===== src/rtl/mem_port_arb_pkg.sv =====
// Shared definitions for the memory data-port arbiter.
// Holds the response owner encoding, the LED register address and width defaults.
package mem_port_arb_pkg;

    localparam int ADDR_W_DEF = 30;
    localparam int DATA_W_DEF = 32;

    // Word address of the LED register (byte address 0x10003FF0).
    localparam logic [29:0] LED_ADDR = 30'h04000FFC;

    localparam logic OWN_CORE = 1'b0;
    localparam logic OWN_DBG  = 1'b1;

endpackage


===== src/rtl/mem_port_arb_rr_arb2.sv =====
// Two-way round-robin grant with a debug lock and a last-owner register.
// Ports: clk, rst_b, req_c/req_d (requests), lock, gnt_c/gnt_d (same-cycle grants).
module rr_arb2 (
    input  logic clk,
    input  logic rst_b,
    input  logic req_c,
    input  logic req_d,
    input  logic lock,
    output logic gnt_c,
    output logic gnt_d
);

    logic last_d;
    // No grant since reset: the core wins the first contention.
    logic seen;
    logic lock_win;
    logic d_turn;

    always_comb begin
        lock_win = last_d & lock & req_d;
        d_turn   = seen & ~last_d;
        gnt_d    = lock_win | (req_d & (~req_c | d_turn));
        gnt_c    = req_c & ~gnt_d;
    end

    always_ff @(posedge clk or negedge rst_b) begin
        if (!rst_b) begin
            last_d <= 1'b0;
            seen   <= 1'b0;
        end else if (gnt_c | gnt_d) begin
            last_d <= gnt_d;
            seen   <= 1'b1;
        end
    end

endmodule


===== src/rtl/mem_port_arb.sv =====
// Arbitrates core and debug/loader requests onto the single memory data port.
// Ports: c_* core side, d_* debug side, m_* memory side, halted, optional leds
// (present only when MEM_ARB_LED_EN is defined).
module mem_port_arb
    import mem_port_arb_pkg::*;
#(
    parameter int ADDR_W = ADDR_W_DEF,
    parameter int DATA_W = DATA_W_DEF,
    parameter logic [ADDR_W-1:0] LED_WADDR = ADDR_W'(LED_ADDR)
) (
    input  logic                clk,
    input  logic                rst_b,
    input  logic                c_req,
    input  logic [ADDR_W-1:0]   c_addr,
    input  logic [DATA_W-1:0]   c_wdata,
    input  logic [DATA_W/8-1:0] c_we,
    output logic                c_stall,
    output logic [DATA_W-1:0]   c_rdata,
    output logic                c_excpt,
    input  logic                d_req,
    input  logic [ADDR_W-1:0]   d_addr,
    input  logic [DATA_W-1:0]   d_wdata,
    input  logic [DATA_W/8-1:0] d_we,
    output logic                d_gnt,
    output logic                d_rvalid,
    output logic [DATA_W-1:0]   d_rdata,
    output logic                d_excpt,
    input  logic                d_lock,
    output logic [ADDR_W-1:0]   m_addr,
    output logic [DATA_W-1:0]   m_wdata,
    output logic [DATA_W/8-1:0] m_we,
    input  logic [DATA_W-1:0]   m_rdata,
    input  logic                m_excpt,
    input  logic                halted
`ifdef MEM_ARB_LED_EN
    ,
    output logic [7:0]          leds
`endif
);

    logic              c_act;
    logic              d_act;
    logic              gnt_c;
    logic              gnt_d;
    logic              any_gnt;
    logic [ADDR_W-1:0] addr_q;
    logic              resp_valid;
    logic              resp_owner;
    logic              to_core;
    logic              to_dbg;

    // Requests are masked while reset is asserted so every output sits at
    // its reset value for the whole reset interval.
    assign c_act = c_req & ~halted & rst_b;
    assign d_act = d_req & rst_b;

    rr_arb2 u_arb (
        .clk   (clk),
        .rst_b (rst_b),
        .req_c (c_act),
        .req_d (d_act),
        .lock  (d_lock),
        .gnt_c (gnt_c),
        .gnt_d (gnt_d)
    );

    assign any_gnt = gnt_c | gnt_d;
    assign c_stall = c_act & ~gnt_c;
    assign d_gnt   = gnt_d;

    always_comb begin
        m_addr  = addr_q;
        m_wdata = '0;
        m_we    = '0;
        unique case (1'b1)
            gnt_d: begin
                m_addr  = d_addr;
                m_wdata = d_wdata;
                m_we    = d_we;
            end
            gnt_c: begin
                m_addr  = c_addr;
                m_wdata = c_wdata;
                m_we    = c_we;
            end
            default: ;
        endcase
    end

    always_ff @(posedge clk or negedge rst_b) begin
        if (!rst_b) begin
            addr_q     <= '0;
            resp_valid <= 1'b0;
            resp_owner <= OWN_CORE;
        end else begin
            resp_valid <= any_gnt;
            resp_owner <= gnt_d ? OWN_DBG : OWN_CORE;
            if (any_gnt) begin
                addr_q <= m_addr;
            end
        end
    end

    assign to_core  = resp_valid & (resp_owner == OWN_CORE);
    assign to_dbg   = resp_valid & (resp_owner == OWN_DBG);
    assign c_rdata  = to_core ? m_rdata : '0;
    assign c_excpt  = to_core & m_excpt;
    assign d_rvalid = to_dbg;
    assign d_rdata  = to_dbg ? m_rdata : '0;
    assign d_excpt  = to_dbg & m_excpt;

`ifdef MEM_ARB_LED_EN
    // The winning write is still forwarded to memory; leds only shadows it.
    always_ff @(posedge clk or negedge rst_b) begin
        if (!rst_b) begin
            leds <= 8'h00;
        end else if (any_gnt && m_addr == LED_WADDR && m_we[0]) begin
            leds <= m_wdata[7:0];
        end
    end
`endif

endmodule


===== config.mk =====
export PLATFORM = ihp-sg13g2
export DESIGN_NAME = mem_port_arb
export DESIGN_NICKNAME = d
export VERILOG_FILES = /design/src/rtl/mem_port_arb_pkg.sv /design/src/rtl/mem_port_arb_rr_arb2.sv /design/src/rtl/mem_port_arb.sv
export SDC_FILE = /design/constraint.sdc
export NUM_CORES = 1
export LEC_CHECK = 0
export BUFFER_PORTS_ARGS = -buffer_cell sg13g2_buf_2
export CORE_ASPECT_RATIO = 1.5
export CORE_MARGIN = 25
export CORE_UTILIZATION = 41
export CTS_BUF_LIST = sg13g2_buf_8
export DETAILED_ROUTE_END_ITERATION = 6
export HOLD_SLACK_MARGIN = 0.1
export PLACE_DENSITY = 0.88
export SYNTH_ARGS = -nofsm -noshare
export SYNTH_HDL_FRONTEND = slang
export SYNTH_SLANG_ARGS = --single-unit

===== constraint.sdc =====
create_clock -name clk -period 1.3 [get_ports clk]
set_input_delay 0.065 -clock clk [delete_from_list [all_inputs] [get_ports clk]]
set_output_delay 0.065 -clock clk [all_outputs]
set_load 0.01 [all_outputs]

# After elaboration in Yosys (flattened, before gate mapping)
# Cells that the tools add are included.
[classes]
mux = 6
bitwise_logic = 22
[ops]
columns = ["operator", "n"]
rows = [
  ["$mux 32", 2],
  ["$pmux 32 s2", 1],
  ["$pmux 30 s2", 1],
  ["$and 1x1->1", 13],
  ["$pmux 4 s2", 1],
  ["$not 1->1", 6],
  ["$or 1x1->1", 3],
  ["$mux 1", 1],
]
[word_totals]
word_cells = 33
out_inout_bits = 135
ff_bits = 34

# Logic depth before layout (Yosys ltp)
# Gate-level depths: netlist of run 1.
[depth]
depth_word = 11
depth_mapped = 7
mapped_depth_nobuf = 4

# Hierarchy
# A second synthesis of run 1 with hierarchy kept.
[unflattened]
cells_unflattened = 339
hier_area_um2 = 4411.9
[modules_own_cells]
columns = ["module", "cells_each", "area_each_um2", "seq_area_each_um2", "instances"]
rows = [
  ["mem_port_arb", 327, 4206.9, 1567.6, 1],
  ["rr_arb2", 12, 205.0, 98.0, 1],
]

# Worst setup path before layout of run 1
# Ideal clock, no wire load.
[synth_path]
path_kind = "reg-to-reg"
from = "reg u_arb.last_d"
to = "reg addr_q[26]"
stages_incl_launch_ff = 7
period_less_slack_ns = 0.959
arrival_ns = 0.838
path_slack_ns = 0.341
setup_ns = 0.121
cell_sequence = "dfrbpq_1 -> mux2_1 -> o21ai_1 -> buf_4 -> buf_8 -> nor2_1 -> or3_1"
[synth_via]
elab_chain_cells = 8
word_cells_on_any_way = 11
[synth_lines]
columns = ["element", "line_no", "source"]
rows = [
  ["start: declaration", "mem_port_arb_rr_arb2.sv:13", "logic last_d;"],
  ["start signal: assignment", "mem_port_arb_rr_arb2.sv:31", "last_d <= gnt_d;"],
  ["$not 1->1", "mem_port_arb_rr_arb2.sv:21", "d_turn = seen & ~last_d;"],
  ["$and 1x1->1", "mem_port_arb_rr_arb2.sv:21", ""],
  ["$or 1x1->1", "mem_port_arb_rr_arb2.sv:22", "gnt_d = lock_win | (req_d & (~req_c | d_turn));"],
  ["$and 1x1->1", "mem_port_arb_rr_arb2.sv:22", ""],
  ["$or 1x1->1 (*)", "mem_port_arb_rr_arb2.sv:22", ""],
  ["$not 1->1", "mem_port_arb_rr_arb2.sv:23", "gnt_c = req_c & ~gnt_d;"],
  ["$and 1x1->1", "mem_port_arb_rr_arb2.sv:23", ""],
  ["$pmux 30 s2 or $or 1x1->1 (tied branches)", "mem_port_arb.sv:75, mem_port_arb.sv:67", ""],
  ["end signal: assignment", "mem_port_arb.sv:99", "addr_q <= m_addr;"],
  ["end: declaration", "mem_port_arb.sv:46", "logic [ADDR_W-1:0] addr_q;"],
]
# Mark *: on every way between the ends. The rest lies on a longest branch, timed or not.
# A chain may end at the register's enable or synchronous reset.

# Final worst setup path of run 1
[layout_path]
from = "reg u_arb.last_d"
to = "out m_we[3]"
[layout_via]
elab_chain_cells = 8
word_cells_on_any_way = 10
[layout_lines]
columns = ["element", "line_no", "source"]
rows = [
  ["$not 1->1", "mem_port_arb_rr_arb2.sv:21", ""],
  ["$and 1x1->1", "mem_port_arb_rr_arb2.sv:21", ""],
  ["$or 1x1->1", "mem_port_arb_rr_arb2.sv:22", ""],
  ["$and 1x1->1", "mem_port_arb_rr_arb2.sv:22", ""],
  ["$or 1x1->1 (*)", "mem_port_arb_rr_arb2.sv:22", ""],
  ["$not 1->1", "mem_port_arb_rr_arb2.sv:23", ""],
  ["$and 1x1->1", "mem_port_arb_rr_arb2.sv:23", ""],
  ["$pmux 4 s2 (*)", "mem_port_arb.sv:75", "unique case (1'b1)"],
  ["end: declaration", "mem_port_arb.sv:31", "output logic [DATA_W/8-1:0] m_we,"],
]
# Marks and branches as above.

==> results of run 1 <==
## worst max-delay path, delay by kind of cell (launching register included)
family / cells / cell delay (ns)
AOI/OAI and AO/OA: 2 / 0.26
buffers and inverters: 4 / 0.45
DFF: 1 / 0.18
muxes: 1 / 0.17
and+or+nand+nor: 1 / 0.10
## layer usage
metal | up-vias | GRT usage (%) | routed length (um)
Metal1 | 2121 | - | -
Metal2 | 1887 | 27.7 | 12700
Metal3 | 188 | 15.4 | 9890
Metal4 | 0 | 0.183 | 1070
Metal5 | - | 0 | 0
## where the power goes
part	switching [mW]	internal, mW
registers	0.0224	1.59
logic	0.484	0.632
clock network	0.296	0.521
total	0.803	2.74
## area by class of cell
cell class,instances,share of cell area [%]
timing repair buffer,383,43.3
multi-input combinational,302,32.1
sequential,34,18.0
inverter,69,4.05
clock buffer,9,2.29
clock inverter,6,0.352
## sequential cells by signal (all words and copies together) (netlist names)
signal	flops
addr_q	30
u_arb.last_d	1
resp_owner	1
u_arb.seen	1
resp_valid	1
## placed cells by master (no fill, tap or decap), types with 12 or more instances in the layout
cell and count:
buf_16 12, nand3_1 36, nor2_2 16, buf_2 313, or3_1 60, dfrbpq_1 34, buf_1 43, inv_1 75
buf_8 20, nor2_1 16, and2_1 129, o21ai_1 37
## timing repair
action,4_1_cts,5_1_grt
gates resized for setup,40,35
cloned,0,0
setup endpoints to repair,62,66
pin swaps,24,32
setup buffers,7,11
## per-stage QoR
stage                     std cells  cell area [um^2]  setup WS (ns)  util [%]
after floorplan                 436              5400          0.341         -
after global placement          770              8250          0.124      65.1
final                           803              9270        -0.0875      73.2
after CTS                       792              8780        -0.0479      69.3
after global routing            803              9270         -0.168      73.2
after detailed placement        770              8250         0.0571      65.1
## cells by family (layout without fill, tap and decap cells)
kind of cell    Yosys count  in the layout  synth area share (%)
simple gates            262            262                  47.0
buf+inv                 100            467                  15.2
compound gates           39             39                  6.62
flops                    34             34                  30.8
mux                       1              1                 0.336
## worst max path at each step
| stage | start | endpoint | slack (ns) | cells past startpoint |
|---|---|---|---|---|
| global placement | u_arb.last_d | m_wdata[15] | 0.12 | 8 |
| CTS | u_arb.last_d | m_addr[5] | -0.05 | 7 |
| global route | u_arb.last_d | m_we[3] | -0.17 | 8 |
| floorplan | u_arb.last_d | addr_q[26] | 0.34 | 6 |
| finish | u_arb.last_d | m_we[3] | -0.09 | 8 |
| detailed placement | u_arb.last_d | m_wdata[16] | 0.06 | 8 |
==> results.json, run 1 <==
{
  "status": "finished, violations left",
  "violations": "setup timing",
  "yosysWarnings": 1,
  "start_util_pct": 42.6,
  "cts_tree": "done",
  "startpoint_type": "register",
  "cts_buffers": 9,
  "grt_use_total_pct": 10.5,
  "fin_hold_ws_ns": 0.156,
  "path_max_fanout": 8,
  "clk_pin_slew_ns": 0.03,
  "htreeDepth": 3,
  "finalCriticalPeriod_ns": 1.39,
  "setup_violations": 39,
  "grt_max_degree": 9,
  "dieWidth_um": 144,
  "worstHoldStart": "c_addr[6]",
  "ant_nets": 0,
  "grt_pass1_vias": 3887,
  "synth_area_um2": 5400,
  "drv_fanout": 0,
  "viasPerCell": 5.23,
  "crit_chain": "mux2_1 > o21ai_1 > buf_8 > buf_16 > buf_16 > nand3_1 > o21ai_1 > buf_2",
  "synthesis.nets": 607,
  "slowest_stage": "dfrbpq_1",
  "routabilityCongestion": 0.631,
  "finalCritPeriodShare_pct": 107,
  "root_buffer": "buf_8",
  "ys_seq_elements": 34,
  "routed_wl_um": 23600,
  "numPortBuffers": 305,
  "r2r_start": "u_arb.last_d",
  "drive_above_1_share_pct": 45.5,
  "synth.yosys.seq_area_share_pct": 30.8,
  "antenna_found_initial": 0,
  "r2r_end": "addr_q[19]",
  "max_cap_violations": 0,
  "synth.top_cell.area_share_pct": 30.8,
  "crit_type": "reg -> out",
  "drc": 0,
  "synthTopCellsByArea": "dfrbpq_1 (31%), and2_1 (22%), or3_1 (14%)",
  "syn_area_per_cell_um2": 12.4,
  "hold_depth": 3,
  "clock_latency_ns": 0.17,
  "setup_tns_ns": -1.21,
  "hold_path_end": "addr_q[6]",
  "finalNetCount": 970,
  "initialDrtViolationCount": 315,
  "rr_worst_depth": 8,
  "synth_ff_type": "dfrbpq_1",
  "slew_viol_final": 0,
  "taps": 0,
  "required_ns": 1.24,
  "drt_pre_antenna_iters": 4,
  "leakage_nw": 304,
  "die_area_um2": 27400,
  "netlist-cell-type-count": 19,
  "regToRegSetupSlack_ns": 0.13,
  "arrival_ns": 1.32,
  "relSlewSlack_pct": 92.0,
  "skew_ns": 0.00204,
  "vias": 4196,
  "fin_ws_ns": -0.0875,
  "critical_path.max_stage_delay_ns": 0.18,
  "hpwl_um": 19800,
  "synth.most_common_cell": "and2_1",
  "ir_drop_mv": 14.9,
  "regArea_um2": 1670,
  "end_kind": "output port",
  "routedWlPerCell_um": 29.4,
  "grt_pass1_wl_um": 30600,
  "hold_violations": 0,
  "fillers": 593,
  "hp-class": "in -> reg",
  "grt-ovfl-total": 0,
  "fmax_mhz": 721,
  "clock_path_buffers": 2,
  "yosys-top-cells-count": "and2_1 (129), inv_1 (69), or3_1 (60)",
  "synth_top_area_cell": "dfrbpq_1",
  "multi_input_area_um2": 2970,
  "rows": 36,
  "netlist_instances": 436,
  "ctsHoldBuffers": 0,
  "tightest_slew_ns": 0.201,
  "finalPower_mw": 3.54,
  "areaGrowthSynthToFinish_pct": 71.7,
  "core-area_um2": 12700,
  "cts.sinks": 34,
  "antenna_cells": 0,
  "ios": 306,
  "p_per_area_nw_per_um2": 382,
  "rsz0062_at_grt": "true",
  "fp.dieH_um": 191
}
(Power assumes the default switching activity.)
==> inputs of run 2 (changes only) <==
--- a/config.mk
+++ b/config.mk
@@ -10,9 +10,12 @@
 export CORE_MARGIN = 25
 export CORE_UTILIZATION = 41
 export CTS_BUF_LIST = sg13g2_buf_8
+export CTS_CLUSTER_SIZE = 5
 export DETAILED_ROUTE_END_ITERATION = 6
+export GPL_TIMING_DRIVEN = 0
 export HOLD_SLACK_MARGIN = 0.1
 export PLACE_DENSITY = 0.88
 export SYNTH_ARGS = -nofsm -noshare
 export SYNTH_HDL_FRONTEND = slang
 export SYNTH_SLANG_ARGS = --single-unit
+export TNS_END_PERCENT = 1
==> run 2 against run 1 <==
The flow still finishes with violations (setup timing). Final cell count shrank 0.37%. Register-to-register slack lost 0.07 ns. Die area is the same. Clock skew is essentially flat. Fmax shrank 4.5%. Clock power grew 1%. Clock-buffer cell count is the same. Critical endpoint is now m_we[2]. Worst hold slack lost 0.00086 ns. Largest cell class unchanged. Non-clock buffer count shrank 3. Flip-flop and latch count is the same. Critical path depth grew 2.
==> results.json, run 2 (synthesis results as in run 1) <==
{
  "status": "finished, violations left",
  "violations": "setup timing",
  "fin_ws_ns": -0.152,
  "ctsHoldBuffers": 0,
  "arrival_ns": 1.39,
  "multi_input_area_um2": 2970,
  "finalCritPeriodShare_pct": 112,
  "swShare_pct": 22.9,
  "die_area_um2": 27400,
  "leakage_nw": 291,
  "fin_hold_ws_ns": 0.156,
  "ant_nets": 0,
  "viasPerCell": 5.25,
  "largest-register": "addr_q",
  "grt-ovfl-total": 0,
  "grt_max_degree": 11,
  "grt_pass1_wl_um": 32000,
  "drive_above_1_share_pct": 47.6,
  "clock_latency_ns": 0.17,
  "regArea_um2": 1670,
  "areaGrowthSynthToFinish_pct": 75.2,
  "p_int_mw": 2.77,
  "clock_path_buffers": 2,
  "max_cap_violations": 0,
  "rows": 36,
  "ios": 306,
  "layout_commonest_cell": "buf_2",
  "dp.cells": 773,
  "skew_ns": 0.00229,
  "hpwl_um": 20500,
  "dieWidth_um": 144,
  "crit_type": "reg -> out",
  "numPortBuffers": 305,
  "finalNetCount": 967,
  "fp.dieH_um": 191,
  "final_cells": 800,
  "drc": 0,
  "comb_power_share_pct": 32.2,
  "routed_wl_um": 24200,
  "slew_viol_final": 0,
  "relSlewSlack_pct": 91.0,
  "startpoint_type": "register",
  "cts_tree": "done",
  "core-area_um2": 12700,
  "cts_buffers": 9,
  "p_clk_share_pct": 23.0,
  "taps": 0,
  "required_ns": 1.24,
  "ir_drop_mv": 6.44,
  "rsz0062_at_grt": "true",
  "hold_violations": 0,
  "start_util_pct": 42.6,
  "netSwitchingPower_uw": 821,
  "cts.sinks": 34,
  "htreeDepth": 3,
  "largest_reg_flops": 30,
  "end_kind": "output port",
  "pre_cts_ws_ns": -0.512,
  "drv_fanout": 0,
  "grt_pass1_vias": 4039,
  "fillers": 604,
  "antenna_found_initial": 0,
  "finalCriticalPeriod_ns": 1.45,
  "routabilityCongestion": 0.632,
  "fmax_mhz": 689,
  "antenna_cells": 0,
  "grt_use_total_pct": 11.0,
  "vias": 4200,
  "initialDrtViolationCount": 355,
  "final_cell_mix": "buf_2 (322), and2_1 (129), inv_1 (75)",
  "clk_pin_slew_ns": 0.03,
  "drt_pre_antenna_iters": 4,
  "setup_violations": 65,
  "tightest_slew_ns": 0.227,
  "root_buffer": "buf_8",
  "pwr-share-seq_pct": 44.8,
  "p_per_area_nw_per_um2": 379,
  "routedWlPerCell_um": 30.3,
  "path_max_fanout": 8,
  "hp-class": "in -> reg"
}
==> run 2: metrics by stage <==
stage	TNS, ns	total power, mW	util [%]	area (um^2)
2_1_floorplan	0	2.10	-	5400
3_3_place_gp	-4.79	2.57	64.4	8170
3_5_place_dp	-29.72	2.62	66.3	8400
4_1_cts	-2.44	3.55	72.9	9240
5_1_grt	-11.35	3.73	74.7	9460
6_report	-5.03	3.59	74.7	9460
==> run 2: worst max-delay path, stage by stage, from the launching register on <==
cell and delay, ns:
dfrbpq_2 0.18, mux2_1 0.17, o21ai_1 0.12, buf_4 0.15, buf_16 0.08, buf_16 0.07
buf_16 0.07, buf_16 0.06, nand3_1 0.10, o21ai_1 0.09, buf_2 0.12
==> run 2: power by group through the flow <==
| stage | combinational, mW | clock [mW] | sequential (mW) |
|---|---|---|---|
| detailed placement | 1.00 | 0 | 1.62 |
| CTS | 1.11 | 0.832 | 1.61 |
| global placement | 0.949 | 0 | 1.62 |
| finish | 1.16 | 0.825 | 1.61 |
| floorplan | 0.483 | 0 | 1.61 |
| global route | 1.24 | 0.878 | 1.62 |
==> run 2: final cells by class <==
class	instances	area share, %
sequential	34	17.6
multi-input combinational	302	31.4
clock buffer	9	2.24
inverter	69	3.97
timing repair buffer	349	38.6
buffer	31	5.85
clock inverter	6	0.345
==> run 2: worst paths after layout <==
path | startpoint | end | slack (ns) | depth (start not counted)
worst max-delay path | u_arb.last_d | m_we[2] | -0.15 | 10
worst min-delay path | c_addr[10] | addr_q[10] | 0.16 | 3
worst max register to register | u_arb.last_d | addr_q[5] | 0.06 | 9
worst min register to register | u_arb.seen | u_arb.seen | 0.29 | 1
max in group asynchronous | rst_b | addr_q[24] | 0.81 | 3
min in group asynchronous | rst_b | u_arb.seen | 0.20 | 2
==> run 2: layer usage <==
metal | vias to the layer above | global-route usage, % | wire length (um)
Metal1 | 2122 | - | -
Metal2 | 1898 | 28.9 | 13100
Metal3 | 174 | 16.2 | 10400
Metal4 | 6 | 0.0499 | 751
Metal5 | - | 0 | 19
==> run 2: what timing repair did <==
action / 4_1_cts / 5_1_grt
pin swaps: 45 / 10
setup buffers: 6 / 5
setup endpoints to repair: 99 / 67
gates resized for setup: 70 / 20
==> inputs of run 3 (changes only) <==
--- a/config.mk
+++ b/config.mk
@@ -8,14 +8,15 @@
 export BUFFER_PORTS_ARGS = -buffer_cell sg13g2_buf_2
 export CORE_ASPECT_RATIO = 1.5
 export CORE_MARGIN = 25
-export CORE_UTILIZATION = 41
+export CORE_UTILIZATION = 38
 export CTS_BUF_LIST = sg13g2_buf_8
 export CTS_CLUSTER_SIZE = 5
 export DETAILED_ROUTE_END_ITERATION = 6
 export GPL_TIMING_DRIVEN = 0
 export HOLD_SLACK_MARGIN = 0.1
-export PLACE_DENSITY = 0.88
+export PLACE_DENSITY = 0.84
 export SYNTH_ARGS = -nofsm -noshare
 export SYNTH_HDL_FRONTEND = slang
+export SYNTH_HIERARCHICAL = 1
 export SYNTH_SLANG_ARGS = --single-unit
 export TNS_END_PERCENT = 1
==> run 3 against run 2 <==
The flow still finishes with violations (setup timing). Routed wire length is 6.2% lower. Final cell count is 12% lower. Clock power is 0.6% higher. Global-route usage is 0.41 points higher. Fmax is 0.68% lower. Combinational power is 7% lower. Die area is 8.3% lower. Worst hold slack worse by 0.032 ns. Flip-flop and latch count stayed put. Power is 1.7% lower. Critical endpoint is now m_addr[4].
==> results.json, run 3 <==
{
  "netSwitchingPower_uw": 859,
  "pwr-share-seq_pct": 45.9,
  "synth_top_area_cell": "dfrbpq_1",
  "taps": 0,
  "hold_path_end": "addr_q[17]",
  "setup_violations": 58,
  "routed_wl_um": 22700,
  "dp.cells": 674,
  "hp-class": "in -> reg",
  "routed-wl-metal3_um": 11300,
  "end_kind": "output port",
  "final_cell_mix": "buf_2 (320), inv_1 (73), and2_1 (68)",
  "violations": "setup timing",
  "cts.sinks": 34,
  "p_int_mw": 2.67,
  "start_util_pct": 39.3,
  "critPathBufInv": 5,
  "fp.dieH_um": 182,
  "grt_max_degree": 11,
  "clk_pin_slew_ns": 0.03,
  "metal4_length_um": 1220,
  "r2r_end": "addr_q[24]",
  "finalCriticalPeriod_ns": 1.46,
  "crit_chain": "mux2_2 > nor2_2 > nor2b_2 > or2_1 > buf_8 > buf_16 > buf_16 > buf_1 > o21ai_1 > buf_2",
  "fmax_mhz": 684,
  "netlist-cell-type-count": 18,
  "fillers": 512,
  "synthesis.nets": 510,
  "routabilityCongestion": 0.646,
  "initialDrtViolationCount": 226,
  "htreeDepth": 3,
  "startpoint_type": "register",
  "metal2_length_um": 10200,
  "final_util_pct": 74.7,
  "busiest_layer": "Metal2",
  "skew_ns": 0.00293,
  "clock_path_buffers": 2,
  "vias": 3860,
  "path_delay_family": "buffers and inverters",
  "ios": 306,
  "final_cells": 706,
  "routedWlPerCell_um": 32.2,
  "core-area_um2": 11200,
  "p_per_area_nw_per_um2": 421,
  "multi_input_area_um2": 2030,
  "netlist_instances": 339,
  "synth_ff_type": "dfrbpq_1",
  "largest-register": "addr_q",
  "ir_drop_mv": 11.6,
  "ant_nets": 0,
  "die_area_um2": 25100,
  "hold_violations": 0,
  "required_ns": 1.24,
  "crit_type": "reg -> out",
  "use_metal2_pct": 26.1,
  "antenna_cells": 0,
  "cts_buffers": 9,
  "critical_path.max_stage_delay_ns": 0.21,
  "fin_ws_ns": -0.162,
  "timing.critical_path.mode_cell": "buf_16",
  "p_clk_share_pct": 23.5,
  "hold_depth": 3,
  "areaGrowthSynthToFinish_pct": 90.0,
  "synth_area_um2": 4410,
  "yosysWarnings": 4,
  "finalPower_mw": 3.53,
  "drt_pre_antenna_iters": 4,
  "regArea_um2": 1670,
  "worstHoldStart": "d_addr[17]",
  "clock_latency_ns": 0.17,
  "max_cap_violations": 0,
  "relSlewSlack_pct": 90.9,
  "finalCritPeriodShare_pct": 112,
  "grt_use_metal4_pct": 0.340,
  "yosys-top-cells-count": "and2_1 (68), inv_1 (68), a22oi_1 (67)",
  "cts_tree": "done",
  "path_max_fanout": 8,
  "r2r_start": "u_arb/last_d",
  "largest_reg_flops": 30,
  "layout_commonest_cell": "buf_2",
  "syn_area_per_cell_um2": 13.0,
  "grt_pass1_vias": 3778,
  "synth.top_cell.area_share_pct": 37.8,
  "grt_util_metal3_pct": 19.7,
  "finalNetCount": 873,
  "grt-ovfl-total": 0,
  "arrival_ns": 1.40,
  "slew_viol_final": 0,
  "tightest_slew_ns": 0.228,
  "antenna_found_initial": 0,
  "leakage_nw": 270,
  "synthTopCellsByArea": "dfrbpq_1 (38%), a22oi_1 (16%), and2_1 (14%)",
  "grt_pass1_wl_um": 30700,
  "comb_power_share_pct": 30.5,
  "rr_worst_depth": 10,
  "ys_seq_elements": 34,
  "rsz0062_at_grt": "true",
  "hpwl_um": 19000,
  "status": "finished, violations left",
  "regToRegSetupSlack_ns": -0.05,
  "drv_fanout": 0,
  "synth.yosys.seq_area_share_pct": 37.8,
  "grt_use_total_pct": 11.4,
  "numPortBuffers": 305,
  "dieWidth_um": 138,
  "rows": 34,
  "swShare_pct": 24.4,
  "root_buffer": "buf_8",
  "drive_above_1_share_pct": 53.0,
  "viasPerCell": 5.47,
  "slowest_stage": "mux2_2",
  "drc": 0
}
-- run 3: cell types whose count changed after synthesis, moves of 2 or more --
cell	before	now
buf_2	11	13
o21ai_1	37	62
nor2_1	32	1
a22oi_1	0	67
nand3_1	36	0
nand2b_1	2	0
and2_1	129	68
buf_8	9	6
or3_1	60	1
-- run 3: layer usage --
layer	vias up	share of wire, %
Metal1	1895	-
Metal2	1782	45
Metal3	183	50
Metal4	0	5.4
Metal5	-	0
-- run 3: area by class of cell --
class | count | share of cell area [%]
multi-input combinational | 207 | 24.2
inverter | 68 | 4.43
timing repair buffer | 352 | 42.1
sequential | 34 | 19.9
buffer | 30 | 6.40
clock inverter | 6 | 0.389
clock buffer | 9 | 2.53
-- run 3: how the worst max path moves through the flow --
| stage | from | cells after the start | slack [ns] | endpoint |
|---|---|---|---|---|
| 2_1_floorplan | u_arb/last_d | 7 | 0.26 | addr_q[19] |
| 3_3_place_gp | rst_b | 11 | -0.36 | m_addr[20] |
| 3_5_place_dp | rst_b | 15 | -0.73 | m_addr[20] |
| 4_1_cts | u_arb/last_d | 9 | -0.09 | m_addr[6] |
| 5_1_grt | rst_b | 14 | -0.25 | m_addr[4] |
| 6_report | u_arb/last_d | 10 | -0.16 | m_addr[4] |
-- run 3: worst register-to-register path: stages, from the launching register on --
cell and delay [ns]:
dfrbpq_2 0.19, mux2_2 0.21, nor2_2 0.07, nor2b_2 0.07, buf_2 0.10, buf_8 0.09
buf_8 0.08, buf_16 0.08, a22oi_1 0.13, buf_1 0.13, o21ai_1 0.07
-- run 3: repair_timing --
item | in CTS | in global routing
setup buffers | 11 | 4
pin swaps | 6 | 9
hold endpoints to repair | 2 | 0
hold buffers | 1 | 0
setup endpoints to repair | 98 | 82
gates resized for setup | 62 | 26
-- run 3: stage by stage --
step                TNS, ns  setup WS (ns)  hold WS (ns)  area [um^2]
finish                -3.37         -0.162         0.124         8390
detailed placement   -51.41         -0.726         0.288         7400
CTS                   -1.83        -0.0946         0.106         8090
floorplan                 0          0.256         0.162         4410
global placement     -26.51         -0.363         0.283         7180
global route          -8.13         -0.246         0.116         8390
-- run 3: power by group through the flow --
stage / sequential, mW / clock (mW) / combinational, mW
floorplan: 1.62 / 0 / 0.400
global placement: 1.62 / 0 / 0.875
detailed placement: 1.63 / 0 / 0.924
CTS: 1.62 / 0.845 / 1.01
global route: 1.63 / 0.903 / 1.16
finish: 1.62 / 0.830 / 1.08
-- run 3: cells by family (layout without fill, tap and decap cells) --
kind of cell / after synthesis / count (layout) / synth area share (%)
flip-flops: 34 / 34 / 37.8
buffers and inverters: 98 / 465 / 16.6
AO/OA/AOI/OAI: 130 / 130 / 29.6
AND/OR/NAND/NOR: 76 / 76 / 15.7
multiplexers: 1 / 1 / 0.452
